[src/rtl/chip8_pkg.sv]
// rtl/chip8_pkg.sv - shared memory constants and mem_dumper state encoding (MEM_DUMPER_CHECKSUM_EN adds ST_CSUM)
package chip8_pkg;

  localparam int          MEM_SIZE  = 4096;
  localparam logic [11:0] PROG_BASE = 12'h200;

  typedef enum logic [2:0] {
    ST_IDLE = 3'd0,
    ST_REQ  = 3'd1,
    ST_LAT  = 3'd2,
    ST_SEND = 3'd3,
    ST_DONE = 3'd4
`ifdef MEM_DUMPER_CHECKSUM_EN
    ,
    ST_CSUM = 3'd5
`endif
  } dump_state_t;

endpackage

[src/rtl/mem_dumper.sv]
// rtl/mem_dumper.sv - streams a memory window out byte by byte; MEM_DUMPER_CHECKSUM_EN appends a mod-256 sum byte
module mem_dumper
  import chip8_pkg::*;
#(
  parameter int ADDR_W = $clog2(MEM_SIZE),
  parameter int DATA_W = 8
) (
  input  logic              clk_in,
  input  logic              rst_in,
  input  logic              start_in,
  input  logic [ADDR_W-1:0] base_addr_in,
  input  logic [ADDR_W:0]   length_in,
  output logic              busy_out,
  output logic              done_out,
  output logic              mem_rd_en_out,
  output logic [ADDR_W-1:0] mem_addr_out,
  input  logic [DATA_W-1:0] mem_data_in,
  output logic [DATA_W-1:0] tx_data_out,
  output logic              tx_valid_out,
  input  logic              tx_ready_in,
  output logic              tx_last_out
);

  localparam logic [ADDR_W:0] MAX_LEN = {1'b1, {ADDR_W{1'b0}}};
  localparam logic [ADDR_W:0] ONE     = {{ADDR_W{1'b0}}, 1'b1};

  dump_state_t       r_state;
  dump_state_t       w_next_state;
  logic [ADDR_W-1:0] r_base;
  logic [ADDR_W:0]   r_len;
  logic [ADDR_W:0]   r_index;
  logic [DATA_W-1:0] r_tx_data;

  logic              w_start_ok;
  logic              w_hs;
  logic              w_final;
  logic [ADDR_W:0]   w_index_inc;
  logic [ADDR_W:0]   w_len_clamped;

  assign w_start_ok    = (r_state == ST_IDLE) && start_in;
  assign w_hs          = (r_state == ST_SEND) && tx_ready_in;
  assign w_index_inc   = r_index + ONE;
  assign w_final       = (w_index_inc >= r_len);
  assign w_len_clamped = (length_in > MAX_LEN) ? MAX_LEN : length_in;
  // Truncation to ADDR_W bits gives the wrap from the top of memory back to 0.
  assign mem_addr_out  = r_base + r_index[ADDR_W-1:0];

`ifdef MEM_DUMPER_CHECKSUM_EN
  logic [DATA_W-1:0] r_csum;
  logic [DATA_W-1:0] w_csum_next;

  assign w_csum_next = r_csum + r_tx_data;

  // Running sum of every data byte accepted downstream.
  always_ff @(posedge clk_in or negedge rst_in) begin
    if (!rst_in) begin
      r_csum <= '0;
    end else if (w_start_ok) begin
      r_csum <= '0;
    end else if (w_hs) begin
      r_csum <= w_csum_next;
    end
  end
`endif

  // State register.
  always_ff @(posedge clk_in or negedge rst_in) begin
    if (!rst_in) begin
      r_state <= ST_IDLE;
    end else begin
      r_state <= w_next_state;
    end
  end

  // Dump bookkeeping and the outgoing byte, which only changes in LAT or on a handshake.
  always_ff @(posedge clk_in or negedge rst_in) begin
    if (!rst_in) begin
      r_base    <= '0;
      r_len     <= '0;
      r_index   <= '0;
      r_tx_data <= '0;
    end else if (w_start_ok) begin
      r_base    <= base_addr_in;
      r_len     <= w_len_clamped;
      r_index   <= '0;
      r_tx_data <= '0;
    end else if (r_state == ST_LAT) begin
      r_tx_data <= mem_data_in;
    end else if (w_hs) begin
      r_index <= w_index_inc;
`ifdef MEM_DUMPER_CHECKSUM_EN
      if (w_final) begin
        r_tx_data <= w_csum_next;
      end
`endif
    end
  end

  // Next-state and Moore outputs; a zero-length dump skips straight to the end.
  always_comb begin
    w_next_state  = r_state;
    busy_out      = (r_state != ST_IDLE);
    done_out      = 1'b0;
    mem_rd_en_out = 1'b0;
    tx_valid_out  = 1'b0;
    tx_last_out   = 1'b0;
    tx_data_out   = r_tx_data;
    case (r_state)
      ST_IDLE: begin
        if (start_in) begin
          if (w_len_clamped == '0) begin
`ifdef MEM_DUMPER_CHECKSUM_EN
            w_next_state = ST_CSUM;
`else
            w_next_state = ST_DONE;
`endif
          end else begin
            w_next_state = ST_REQ;
          end
        end
      end
      ST_REQ: begin
        mem_rd_en_out = 1'b1;
        w_next_state  = ST_LAT;
      end
      ST_LAT: begin
        w_next_state = ST_SEND;
      end
      ST_SEND: begin
        tx_valid_out = 1'b1;
`ifndef MEM_DUMPER_CHECKSUM_EN
        tx_last_out = w_final;
`endif
        if (tx_ready_in) begin
          if (!w_final) begin
            w_next_state = ST_REQ;
          end else begin
`ifdef MEM_DUMPER_CHECKSUM_EN
            w_next_state = ST_CSUM;
`else
            w_next_state = ST_DONE;
`endif
          end
        end
      end
`ifdef MEM_DUMPER_CHECKSUM_EN
      ST_CSUM: begin
        tx_valid_out = 1'b1;
        tx_last_out  = 1'b1;
        if (tx_ready_in) begin
          w_next_state = ST_DONE;
        end
      end
`endif
      ST_DONE: begin
        done_out     = 1'b1;
        w_next_state = ST_IDLE;
      end
      default: begin
        w_next_state = ST_IDLE;
      end
    endcase
  end

endmodule

[config.mk]
export PLATFORM = asap7
export DESIGN_NAME = mem_dumper
export DESIGN_NICKNAME = d
export VERILOG_FILES = /design/src/rtl/chip8_pkg.sv /design/src/rtl/mem_dumper.sv
export SDC_FILE = /design/constraint.sdc
export NUM_CORES = 1
export LEC_CHECK = 0
export BUFFER_PORTS_ARGS = -buffer_cell BUFx2_ASAP7_75t_R
export CAP_MARGIN = 10
export CORE_MARGIN = 3
export CORE_UTILIZATION = 45
export CORNER = TC
export CTS_CLUSTER_DIAMETER = 15
export DETAILED_ROUTE_END_ITERATION = 10
export PLACE_DENSITY = 0.67
export SLEW_MARGIN = 30
export SYNTH_ARGS = -nofsm -noshare
export SYNTH_HDL_FRONTEND = slang
export SYNTH_SLANG_ARGS = --single-unit
[constraint.sdc]
# times in ps, capacitances in fF
create_clock -name clk_in -period 481 [get_ports clk_in]
set_input_delay 24.05 -clock clk_in [delete_from_list [all_inputs] [get_ports clk_in]]
set_output_delay 24.05 -clock clk_in [all_outputs]
set_load 5 [all_outputs]
# After elaboration in Yosys (flattened, before gate mapping)
# Cells that the tools add are included.
[word_totals] in_bits=37 elab_cells=40 regBits=49 output_inout_bits=25
[op_classes] reduce_logical=9 n_eq_ne=7 magnitude_cmp=2 mux=15 n_addsub=2
[ops] operator="13-bit 2-to-1 mux" count=4
[ops] operator="8-bit 2-to-1 mux" count=2
[ops] operator="13-bit by 1-bit adder with 13-bit output (second input constant)" count=1
[ops] operator="13-bit greater-or-equal comparator" count=1
[ops] operator="13-bit > comparator (second input constant)" count=1
[ops] operator="13-bit logical NOT" count=1
[ops] operator="12-bit adder" count=1
[ops] operator="3-bit 2-to-1 mux" count=4
[ops] operator="3-bit case mux with 4 select lines" count=1
[ops] operator="3-bit by 2-bit == test with 1-bit output (second input constant)" count=2
[ops] operator="2-bit inequality test (second input constant)" count=3
[ops] operator="1-bit 2-to-1 mux" count=4
[ops] operator="2-bit AND reduction" count=2
[ops] operator="2-bit nonzero test" count=2
[ops] operator="3-bit by 1-bit == test with 1-bit output (second input constant)" count=1
[ops] operator="3-bit == test (second input constant)" count=1
[ops] operator="3-bit logical NOT" count=1
[ops] operator="3-bit nonzero test" count=1
[ops] operator="1-bit logical AND" count=2

# Logic depth before layout (Yosys ltp)
# Gate-level depths: netlist of run 1.
[depth] depth_word=6 mapped_depth=11 depth_no_buf=10

# Worst setup path after synthesis of run 1
# OpenSTA, ideal clock, no wires.
[synth_path] path_kind="reg2out" from="reg r_index[1]" to="out mem_addr_out[10]" stages_incl_launch_ff=11 path_buffers=0 slack_ps=73.6 arrival_ps=383.4 required_time_ps=457.0 cell_sequence="DFFASRHQNx1 INVx1 FAx1 MAJx2 OA221x2 OA21x2 MAJx2 MAJx2 MAJx2 MAJx2 XNOR2x2"
[synth_via] elab_chain_len=1
[synth_rtl] element="from (decl)" line="mem_dumper.sv:31" rtl="logic [ADDR_W:0] r_index;"
[synth_rtl] element="from (signal assigned)" line="mem_dumper.sv:90" rtl="r_index <= w_index_inc;"
[synth_rtl] element="12-bit adder" line="mem_dumper.sv:46" rtl="assign mem_addr_out = r_base + r_index[ADDR_W-1:0];"
[synth_rtl] element="to (decl)" line="mem_dumper.sv:16" rtl="output logic [ADDR_W-1:0] mem_addr_out,"
# Every way passes these cells.

# Worst setup path after layout of run 1
[layout_path] from="reg r_index[0]" to="out tx_last_out"
[layout_via] elab_chain_len=3
[layout_rtl] element="13-bit by 1-bit adder with 13-bit output" line="mem_dumper.sv:42" rtl="assign w_index_inc = r_index + ONE;"
[layout_rtl] element="13-bit greater-or-equal comparator" line="mem_dumper.sv:43" rtl="assign w_final = (w_index_inc >= r_len);"
[layout_rtl] element="1-bit 2-to-1 mux" line="mem_dumper.sv:108" rtl="case (r_state)"
[layout_rtl] element="to (decl)" line="mem_dumper.sv:21" rtl="output logic tx_last_out"
# Every way passes these cells.

==> results of run 1 <==
## worst max-delay path: cells and delay by family, from the launching register on
kind                   cells  cell delay (ps)
and+or+nand+nor            5              206
DFF                        1               75
buffers and inverters      2               55
AOI/OAI and AO/OA          2               46
## cells in the mapped netlist
cell / number / area share
NAND2x1: 5 / 0.0086
DFFASRHQNx1: 49 / 0.36
BUFx6f: 4 / 0.011
OA222x2: 1 / 0.0034
XNOR2x2: 20 / 0.063
TIEHIx1: 1 / 0.00086
FAx1: 1 / 0.0040
AOI21x1: 2 / 0.0046
NOR2x1: 23 / 0.040
OA33x2: 1 / 0.0029
OAI21x1: 8 / 0.018
MAJx2: 10 / 0.026
OA21x2: 14 / 0.028
OA221x2: 1 / 0.0046
AND3x1: 19 / 0.033
AO22x1: 19 / 0.049
OR5x1: 3 / 0.0069
OR3x1: 4 / 0.0069
OA22x2: 1 / 0.0029
OR2x2: 12 / 0.021
OAI22x1: 1 / 0.0029
AO211x2: 1 / 0.0046
OA31x2: 3 / 0.013
INVx1: 41 / 0.035
OA211x2: 9 / 0.021
AO32x1: 6 / 0.014
BUFx3: 2 / 0.0034
AO31x2: 1 / 0.0046
XOR2x2: 12 / 0.038
AND2x2: 11 / 0.019
AO21x1: 44 / 0.076
NOR3x1: 2 / 0.0063
AO221x1: 5 / 0.014
BUFx2: 19 / 0.027
AND4x1: 1 / 0.0020
OR4x1: 7 / 0.014
XNOR2x1: 2 / 0.0069
## worst min-delay path by stage
stage	from	to	slack [ps]
after floorplan	rst_in	r_base[0]	3
after global placement	length_in[5]	r_len[5]	49
after detailed placement	base_addr_in[5]	r_base[5]	49
after CTS	length_in[12]	r_len[12]	2
after global routing	length_in[3]	r_len[3]	2
final	length_in[12]	r_len[12]	3
## layout make-up
class	count	area [µm²]	share of cell area
inverter	41	1.82	0.0279
sequential	49	18.6	0.284
tie	49	2.14	0.0328
timing repair buffer	146	11.5	0.176
clock inverter	2	0.160	0.00246
multi-input combinational	249	28.3	0.434
tap	76	2.22	0.0339
clock buffer	6	0.539	0.00826
## metal layers
layer  part of all wire  vias up  track usage
M1                    -     1566            -
M3                 0.47      191       0.0937
M5                0.037        0       0.0151
M2                 0.36     2127        0.101
M6                    0        0            0
M7                    0        -            0
M4                 0.13       41       0.0292
## flip-flops by register name, indices dropped and copies added (netlist names)
signal	cells
r_len	13
r_index	13
tx_data_out	8
r_base	12
r_state	3
## power groups by stage
| stage | Sequential (mW) | Clock [mW] | Combinational (mW) |
|---|---|---|---|
| final | 0.240 | 0.0611 | 0.563 |
| after global routing | 0.244 | 0.0651 | 0.591 |
| after CTS | 0.239 | 0.0617 | 0.553 |
| after detailed placement | 0.247 | 0 | 0.530 |
| after global placement | 0.245 | 0 | 0.526 |
| after floorplan | 0.226 | 0 | 0.466 |
## stage by stage
| stage | hold slack, ps | worst slack (ps) | TNS (ps) | cells |
|---|---|---|---|---|
| after floorplan | 2.89 | 73.6 | 0 | 413 |
| after global placement | 48.7 | 55.6 | 0 | 531 |
| after detailed placement | 49.0 | 53.6 | 0 | 531 |
| after CTS | 2.34 | -2.45 | -2.45 | 608 |
| after global routing | 1.66 | -8.04 | -10.3 | 618 |
| final | 3.44 | 11.9 | 0 | 618 |
## repair_timing
item | CTS | global route
hold buffers | 62 | 3
endpoints found under the setup margin | 2 | 2
gates resized for setup | 1 | 8
endpoints found under the hold margin | 38 | 31
setup buffers | 7 | 5
pin swaps | 2 | 10
## cell families after synthesis
| kind of cell | synth area share |
|---|---|
| simple gates | 0.156 |
| flops | 0.365 |
| buf+inv | 0.0773 |
| compound gates | 0.263 |
| fa+ha+maj | 0.0298 |
| xor+xnor | 0.108 |
| other cells | 0.000859 |
==> flow_metrics.py, run 1 <==
metrics = {
    "clock_network": {
        "clock_sinks": 49,
        "clk_pin_slew_ps": 48,
        "cts_tree": "built",
        "cts_root_buf": "BUFx2",
        "clk_path_buf_depth": 2,
        "cts_max_level": 2,
        "cts_buffers": 5,
        "clk_latency_ps": 60,
    },
    "finish": {
        "final_common_cell": "BUFx2",
        "fillers": 592,
        "area_delta_synth_final_pct": 28.3,
        "layout-drive-gt1-share": 0.467,
        "fin_util": 0.601,
        "layout.nets": 579,
        "final_cell_mix": "128 x BUFx2, 49 x DFFASRHQNx1, 49 x TIEHIx1",
        "stdcell_area_um2": 65.3,
        "antenna_cells": 0,
    },
    "route": {
        "drcViolationCount": 0,
        "vias": 3925,
        "drt-total-wl_um": 1160,
        "wl_m3_um": 543,
        "wl_per_cell_um": 1.87,
        "drtIter0Drc": 142,
        "drt-m2-wl_um": 417,
        "viasPerCell": 6.35,
        "dr_wl_m4_um": 150,
        "ant_nets": 0,
        "first_pass_iters": 4,
    },
    "die": {
        "die_w_um": 16.6,
        "die_area_um2": 277,
        "die_height_um": 16.6,
        "row_count": 38,
        "start_util": 0.469,
        "core_um2": 109,
        "ios": 62,
    },
    "worst_setup_path": {
        "crit_path_end_kind": "primary output",
        "required_ps": 457,
        "worstSetupStartpointType": "flop",
        "cp-endpoint": "tx_last_out",
        "regToRegStartpoint": "r_index[0]",
        "reg2reg_to": "r_state[2]",
        "critical_path_class": "reg2out",
        "crit_path_top_delay_cell": "DFFASRHQNx1",
        "path_max_fanout": 6,
        "max_stage_delay_ps": 75,
        "setup.worst_path.start": "r_index[0]",
        "worstPathArrival_ps": 445,
        "worstPathCellList": "BUFx6f -> OR4x1 -> OR4x1 -> OR2x2 -> OR4x1 -> OAI21x1 -> AND3x1 -> AO221x1 -> BUFx3",
        "crit_top_cell": "OR4x1",
        "reg2regPathDepth": 10,
        "ff2ff_setup_slack_ps": 58,
    },
    "timing": {
        "relSlewSlack": 0.521,
        "hold_viol_final": 0,
        "period_share": 0.975,
        "rsz0062_at_grt": "true",
        "post-route-min-period_ps": 469,
        "slew_viol_final": 0,
        "max_freq_ghz": 2.13,
        "tightest_slew_ps": 153,
        "fin_skew_ps": 6.87,
        "setup_viol": 0,
    },
    "power": {
        "intPower_mw": 0.486,
        "vdd_ir_drop_max_mv": 4.53,
        "p_sw_frac": 0.437,
        "comb_power_share": 0.652,
        "pwr-share-clk": 0.071,
        "p_seq_frac": 0.277,
        "power.leakage_nw": 48.2,
        "power_density_nw_per_um2": 13200,
        "p_sw_mw": 0.377,
        "power_mw": 0.863,
    },
    "yosys": {
        "netlist_instances": 365,
        "ys_ff_latch": 49,
        "ys_types": 37,
        "synthesis.area_um2": 50.9,
        "synth-warning-count": 1,
        "syn_area_per_cell_um2": 0.139,
        "synth_seq_area_share": 0.365,
    },
    "global_routing": {
        "grt_max_degree": 50,
        "grt_pass1_wl_um": 1810,
        "grt_overflow": 0,
        "track_usage": 0.0490,
        "grt_pass1_vias": 3698,
    },
    "status": {
        "status": "finished, final reports clean",
    },
    "placed_design": {
        "dp_hpwl_um": 851,
        "placed_area_um2": 58.0,
        "port_buffers": 61,
        "place.gp.congestion": 0.533,
    },
    "flow_run": {
        "max-cap-violations": 0,
    },
    "min_path": {
        "hold_class": "in2reg",
        "worstHoldPathCells": 3,
    },
}
No activity file was read; power rests on OpenSTA's default activity.
==> inputs of run 2 (changes only) <==
- CORE_UTILIZATION: 45 -> 55
- PLACE_DENSITY: 0.67 -> default
- PLACE_DENSITY_LB_ADDON: default -> 0.12
==> run 2 against run 1 <==
  * Die area fell by 12%
  * Critical path depth did not move
  * Largest cell class unchanged
  * Count of clock-buffer cells in the layout did not move
  * Worst hold slack improved by 2.0 ps
  * First-iteration DRC count fell by 32%
==> flow_metrics.py, run 2 (synthesis gave the netlist of run 1 again) <==
metrics = {
    "power": {
        "power.leakage_nw": 48.0,
        "vdd_ir_drop_max_mv": 4.28,
        "power_density_nw_per_um2": 13200,
    },
    "route": {
        "viasPerCell": 6.58,
        "drcViolationCount": 0,
        "drt-total-wl_um": 1150,
        "vias": 4012,
        "drt-m2-wl_um": 395,
        "first_pass_iters": 4,
        "wl_m3_um": 529,
        "ant_nets": 0,
        "wl_per_cell_um": 1.89,
        "drtIter0Drc": 97,
        "dr_wl_m4_um": 170,
    },
    "timing": {
        "max_freq_ghz": 2.10,
        "setup_viol": 0,
        "slew_viol_final": 0,
        "post-route-min-period_ps": 476,
        "period_share": 0.990,
        "hold_viol_final": 0,
        "rsz0062_at_grt": "true",
        "relSlewSlack": 0.519,
        "tightest_slew_ps": 154,
        "fin_skew_ps": 7.44,
    },
    "clock_network": {
        "clock_sinks": 49,
        "cts_root_buf": "BUFx2",
        "cts_max_level": 2,
        "clk_latency_ps": 59,
        "cts_tree": "built",
        "clk_pin_slew_ps": 47,
        "clk_path_buf_depth": 2,
        "cts_buffers": 5,
    },
    "die": {
        "start_util": 0.580,
        "ios": 62,
        "row_count": 34,
        "die_area_um2": 244,
        "die_w_um": 15.6,
        "core_um2": 87.7,
        "die_height_um": 15.6,
    },
    "global_routing": {
        "track_usage": 0.0545,
        "grt_pass1_vias": 3713,
        "grt_max_degree": 50,
        "grt_overflow": 0,
        "grt_pass1_wl_um": 1790,
    },
    "worst_setup_path": {
        "worstPathArrival_ps": 452,
        "worstPathCellList": "BUFx6f -> OR4x1 -> OR4x2 -> OR2x2 -> OR4x1 -> OAI21x1 -> AND3x1 -> AO221x1 -> BUFx3",
        "crit_path_top_delay_cell": "DFFASRHQNx1",
        "critical_path_class": "reg2out",
        "required_ps": 457,
        "cp_top_family": "simple AND/OR/NAND/NOR gates",
        "path_max_fanout": 8,
        "max_stage_delay_ps": 78,
        "worstSetupStartpointType": "flop",
        "worst-path-buf-inv": 2,
        "crit_path_end_kind": "primary output",
        "crit_top_cell": "OR4x1",
    },
    "status": {
        "status": "finished, final reports clean",
    },
    "finish": {
        "fin_util": 0.740,
        "final_cell_mix": "129 x BUFx2, 49 x DFFASRHQNx1, 49 x TIEHIx1",
        "antenna_cells": 0,
        "layout-drive-gt1-share": 0.467,
        "stdcell_area_um2": 64.9,
        "fillers": 474,
        "area_delta_synth_final_pct": 27.5,
        "multi_input_area_um2": 28.4,
        "layout.nets": 579,
        "top_regs": "r_index x13, r_len x13, r_base x12",
        "ff_latch_area_um2": 18.6,
        "final_common_cell": "BUFx2",
    },
    "placed_design": {
        "place.gp.congestion": 0.543,
        "port_buffers": 61,
        "dp_hpwl_um": 836,
        "placed_area_um2": 57.8,
    },
    "min_path": {
        "hold_class": "in2reg",
    },
    "flow_run": {
        "max-cap-violations": 0,
    },
}
-- run 2: cell count changes in the layout (fill, tap and decap cells not counted) --
cell and change:
BUFx3 +2, BUFx2 +1, BUFx4f -1, BUFx6f -1, BUFx8 -1, INVx1 +1
INVx2 -1, INVx4 -1, INVx5 +1, OR4x1 -1, OR4x2 +1
-- run 2: what timing repair did --
| item | 4_1_cts | 5_1_grt |
|---|---|---|
| pin swaps | 3 | 9 |
| gates resized for setup | 3 | 4 |
| hold endpoints to repair | 37 | 36 |
| endpoints found under the setup margin | 2 | 2 |
| cloned | 0 | 0 |
| hold buffers | 61 | 3 |
| setup buffers | 6 | 7 |
-- run 2: cell type report --
cell class | instances | share of cell area
multi-input combinational | 249 | 0.437
tap | 68 | 0.0306
clock inverter | 2 | 0.00270
tie | 49 | 0.0330
clock buffer | 6 | 0.00674
timing repair buffer | 146 | 0.176
sequential | 49 | 0.286
inverter | 41 | 0.0279
-- run 2: routing by layer --
metal,vias to the layer above,part of all wire,global-route usage
M1,1566,-,-
M2,2155,0.34,0.112
M3,254,0.46,0.104
M4,37,0.15,0.0314
M5,0,0.049,0.0199
M6,0,0,0
M7,-,0,0
-- run 2: tightest hold or removal path, cell delays in order --
cell     delay (ps)
BUFx2            15
BUFx2            22
OA222x2          27
-- run 2: power by group --
part | total, mW | internal [mW] | switching (mW)
clock | 0.0552 | 0.0150 | 0.0402
sequential | 0.239 | 0.177 | 0.0616
combinational | 0.560 | 0.286 | 0.274
-- run 2: through the flow --
stage / std cells / worst slack [ps] / hold slack (ps) / setup TNS, ps / total power [mW]
floorplan: 413 / 73.6 / 2.89 / 0 / 0.692
global placement: 523 / 54.9 / 48.6 / 0 / 0.770
detailed placement: 523 / 52.5 / 48.7 / 0 / 0.777
CTS: 598 / 1.02 / 4.13 / 0 / 0.847
global route: 610 / -7.54 / 1.75 / -14.9 / 0.888
finish: 610 / 4.93 / 5.41 / 0 / 0.854
-- run 2: worst paths after layout --
path	cells after the start	from	slack, ps	to
worst max-delay path	9	r_index[0]	5	tx_last_out
worst min register to register	2	r_len[3]	73	r_len[3]
worst max register to register	9	r_index[0]	66	r_state[2]
min in group asynchronous	4	rst_in	6	tx_data_out[1]
max in group asynchronous	4	rst_in	444	r_index[2]
worst min-delay path	3	start_in	5	r_state[2]
==> inputs of run 3 (changes only) <==
- PLACE_DENSITY: default -> 0.82
- PLACE_DENSITY_LB_ADDON: 0.12 -> default
==> run 3 against run 2 <==
  * Count of clock-buffer cells in the layout unchanged
  * Flip-flop and latch count stayed put
  * Global-route usage is 0.051 points higher
  * Power increased by 1.4%
  * Largest cell class unchanged
  * Largest power group unchanged
  * Highest routed layer unchanged
==> flow_metrics.py, run 3 (synthesis gave the netlist of run 1 again) <==
metrics = {
    "status": {
        "status": "finished, final reports clean",
    },
    "timing": {
        "relSlewSlack": 0.522,
        "max_freq_ghz": 2.11,
        "slew_viol_final": 0,
        "fin_skew_ps": 6.90,
        "setup_viol": 0,
        "rsz0062_at_grt": "true",
        "tightest_slew_ps": 153,
        "tns_ps": 0,
        "post-route-min-period_ps": 475,
        "period_share": 0.988,
        "hold_viol_final": 0,
    },
    "route": {
        "ant_nets": 0,
        "drcViolationCount": 0,
        "viasPerCell": 6.76,
        "drtIter0Drc": 135,
        "drt-total-wl_um": 1170,
        "first_pass_iters": 4,
        "wl_per_cell_um": 1.91,
        "vias": 4125,
    },
    "worst_setup_path": {
        "crit_path_top_delay_cell": "DFFASRHQNx1",
        "max_stage_delay_ps": 78,
        "crit_path_end_kind": "primary output",
        "worstPathArrival_ps": 451,
        "critical_path_class": "reg2out",
        "worstSetupStartpointType": "flop",
        "path_max_fanout": 2,
        "required_ps": 457,
        "worstPathCellList": "NOR2x1 -> FAx1 -> MAJx2 -> OA221x2 -> OA21x2 -> MAJx2 -> MAJx2 -> MAJx2 -> MAJx2 -> XNOR2x2 -> BUFx6f",
        "crit_top_cell": "MAJx2",
    },
    "placed_design": {
        "placed_area_um2": 57.8,
        "dp_hpwl_um": 852,
        "port_buffers": 61,
        "dp_cells": 523,
        "place.gp.congestion": 0.553,
    },
    "global_routing": {
        "grt_pass1_wl_um": 1810,
        "grt_overflow": 0,
        "track_usage": 0.0550,
        "grt_pass1_vias": 3726,
        "grt_max_degree": 50,
    },
    "die": {
        "core_um2": 87.7,
        "start_util": 0.580,
        "die_height_um": 15.6,
        "die_w_um": 15.6,
        "die_area_um2": 244,
        "ios": 62,
        "row_count": 34,
    },
    "finish": {
        "area_delta_synth_final_pct": 27.8,
        "final_cell_mix": "128 x BUFx2, 49 x DFFASRHQNx1, 49 x TIEHIx1",
        "fin_util": 0.741,
        "layout-drive-gt1-share": 0.469,
        "final_common_cell": "BUFx2",
        "stdcell_area_um2": 65.0,
        "final_cell_count_no_fill": 610,
        "antenna_cells": 0,
        "top_regs": "r_index x13, r_len x13, r_base x12",
        "layout.nets": 579,
    },
    "min_path": {
        "hold_class": "in2reg",
    },
    "clock_network": {
        "clock_sinks": 49,
        "cts_max_level": 2,
        "clk_path_buf_depth": 2,
        "cts_tree": "built",
        "clk_latency_ps": 59,
        "cts_root_buf": "BUFx2",
        "cts_buffers": 5,
        "clk_pin_slew_ps": 48,
    },
    "power": {
        "vdd_ir_drop_max_mv": 4.58,
        "power_mw": 0.866,
        "power_density_nw_per_um2": 13300,
        "power.leakage_nw": 48.1,
    },
    "flow_run": {
        "max-cap-violations": 0,
    },
}
run 3: critical path: cells and delay by family, from the launching register on:
family / cells / cell delay (ps)
adders and majority gates: 6 / 182
DFF: 1 / 78
AOI/OAI and AO/OA: 2 / 60
xor gates and xnor gates: 1 / 30
and+or+nand+nor: 1 / 21
buffers and inverters: 1 / 19
run 3: power breakdown:
group	total (mW)	switching, mW	internal [mW]
clock	0.0606	0.0410	0.0196
combinational	0.566	0.277	0.289
sequential	0.240	0.0624	0.177
run 3: repair_timing:
action                                  CTS  global route
setup buffers                             6             7
resized for setup                         3             5
pin swaps                                 2             9
endpoints found under the setup margin    2             2
hold buffers                             61             3
endpoints found under the hold margin    37            49
run 3: path summary, 6_finish.rpt:
path	startpoint	end	slack, ps	cells after the start
setup / recovery	r_index[0]	mem_addr_out[10]	6	11
hold / removal	length_in[12]	r_len[12]	5	3
setup reg to reg	r_index[0]	r_state[2]	69	9
hold reg to reg	r_len[3]	r_len[3]	73	2
max in group asynchronous	rst_in	r_index[1]	446	4
min in group asynchronous	rst_in	r_len[3]	7	4
run 3: stage by stage:
stage	setup WS [ps]	hold WS (ps)
after CTS	1.28	4.63
after detailed placement	50.4	48.9
after floorplan	73.6	2.89
after global routing	-7.42	2.88
final	5.99	4.78
after global placement	56.3	48.7
run 3: area by class of cell:
type                    count  area (µm²)
multi-input cells         249        28.4
inverters                  41        1.82
flip-flops and latches     49        18.6
well taps                  68        1.98
tie cells                  49        2.14
repair buffers            146        11.4
clock buffers               6       0.539
clock inverters             2       0.160
fillers                   426        22.7
run 3: metal layers:
layer / track usage / share of wire / routed length (µm) / vias to the layer above
M7: 0 / 0 / 0 / -
M6: 0 / 0 / 0 / 0
M5: 0.0157 / 0.044 / 51 / 0
M4: 0.0313 / 0.15 / 177 / 37
M3: 0.107 / 0.48 / 554 / 327
M2: 0.115 / 0.33 / 382 / 2193
M1: - / - / - / 1568
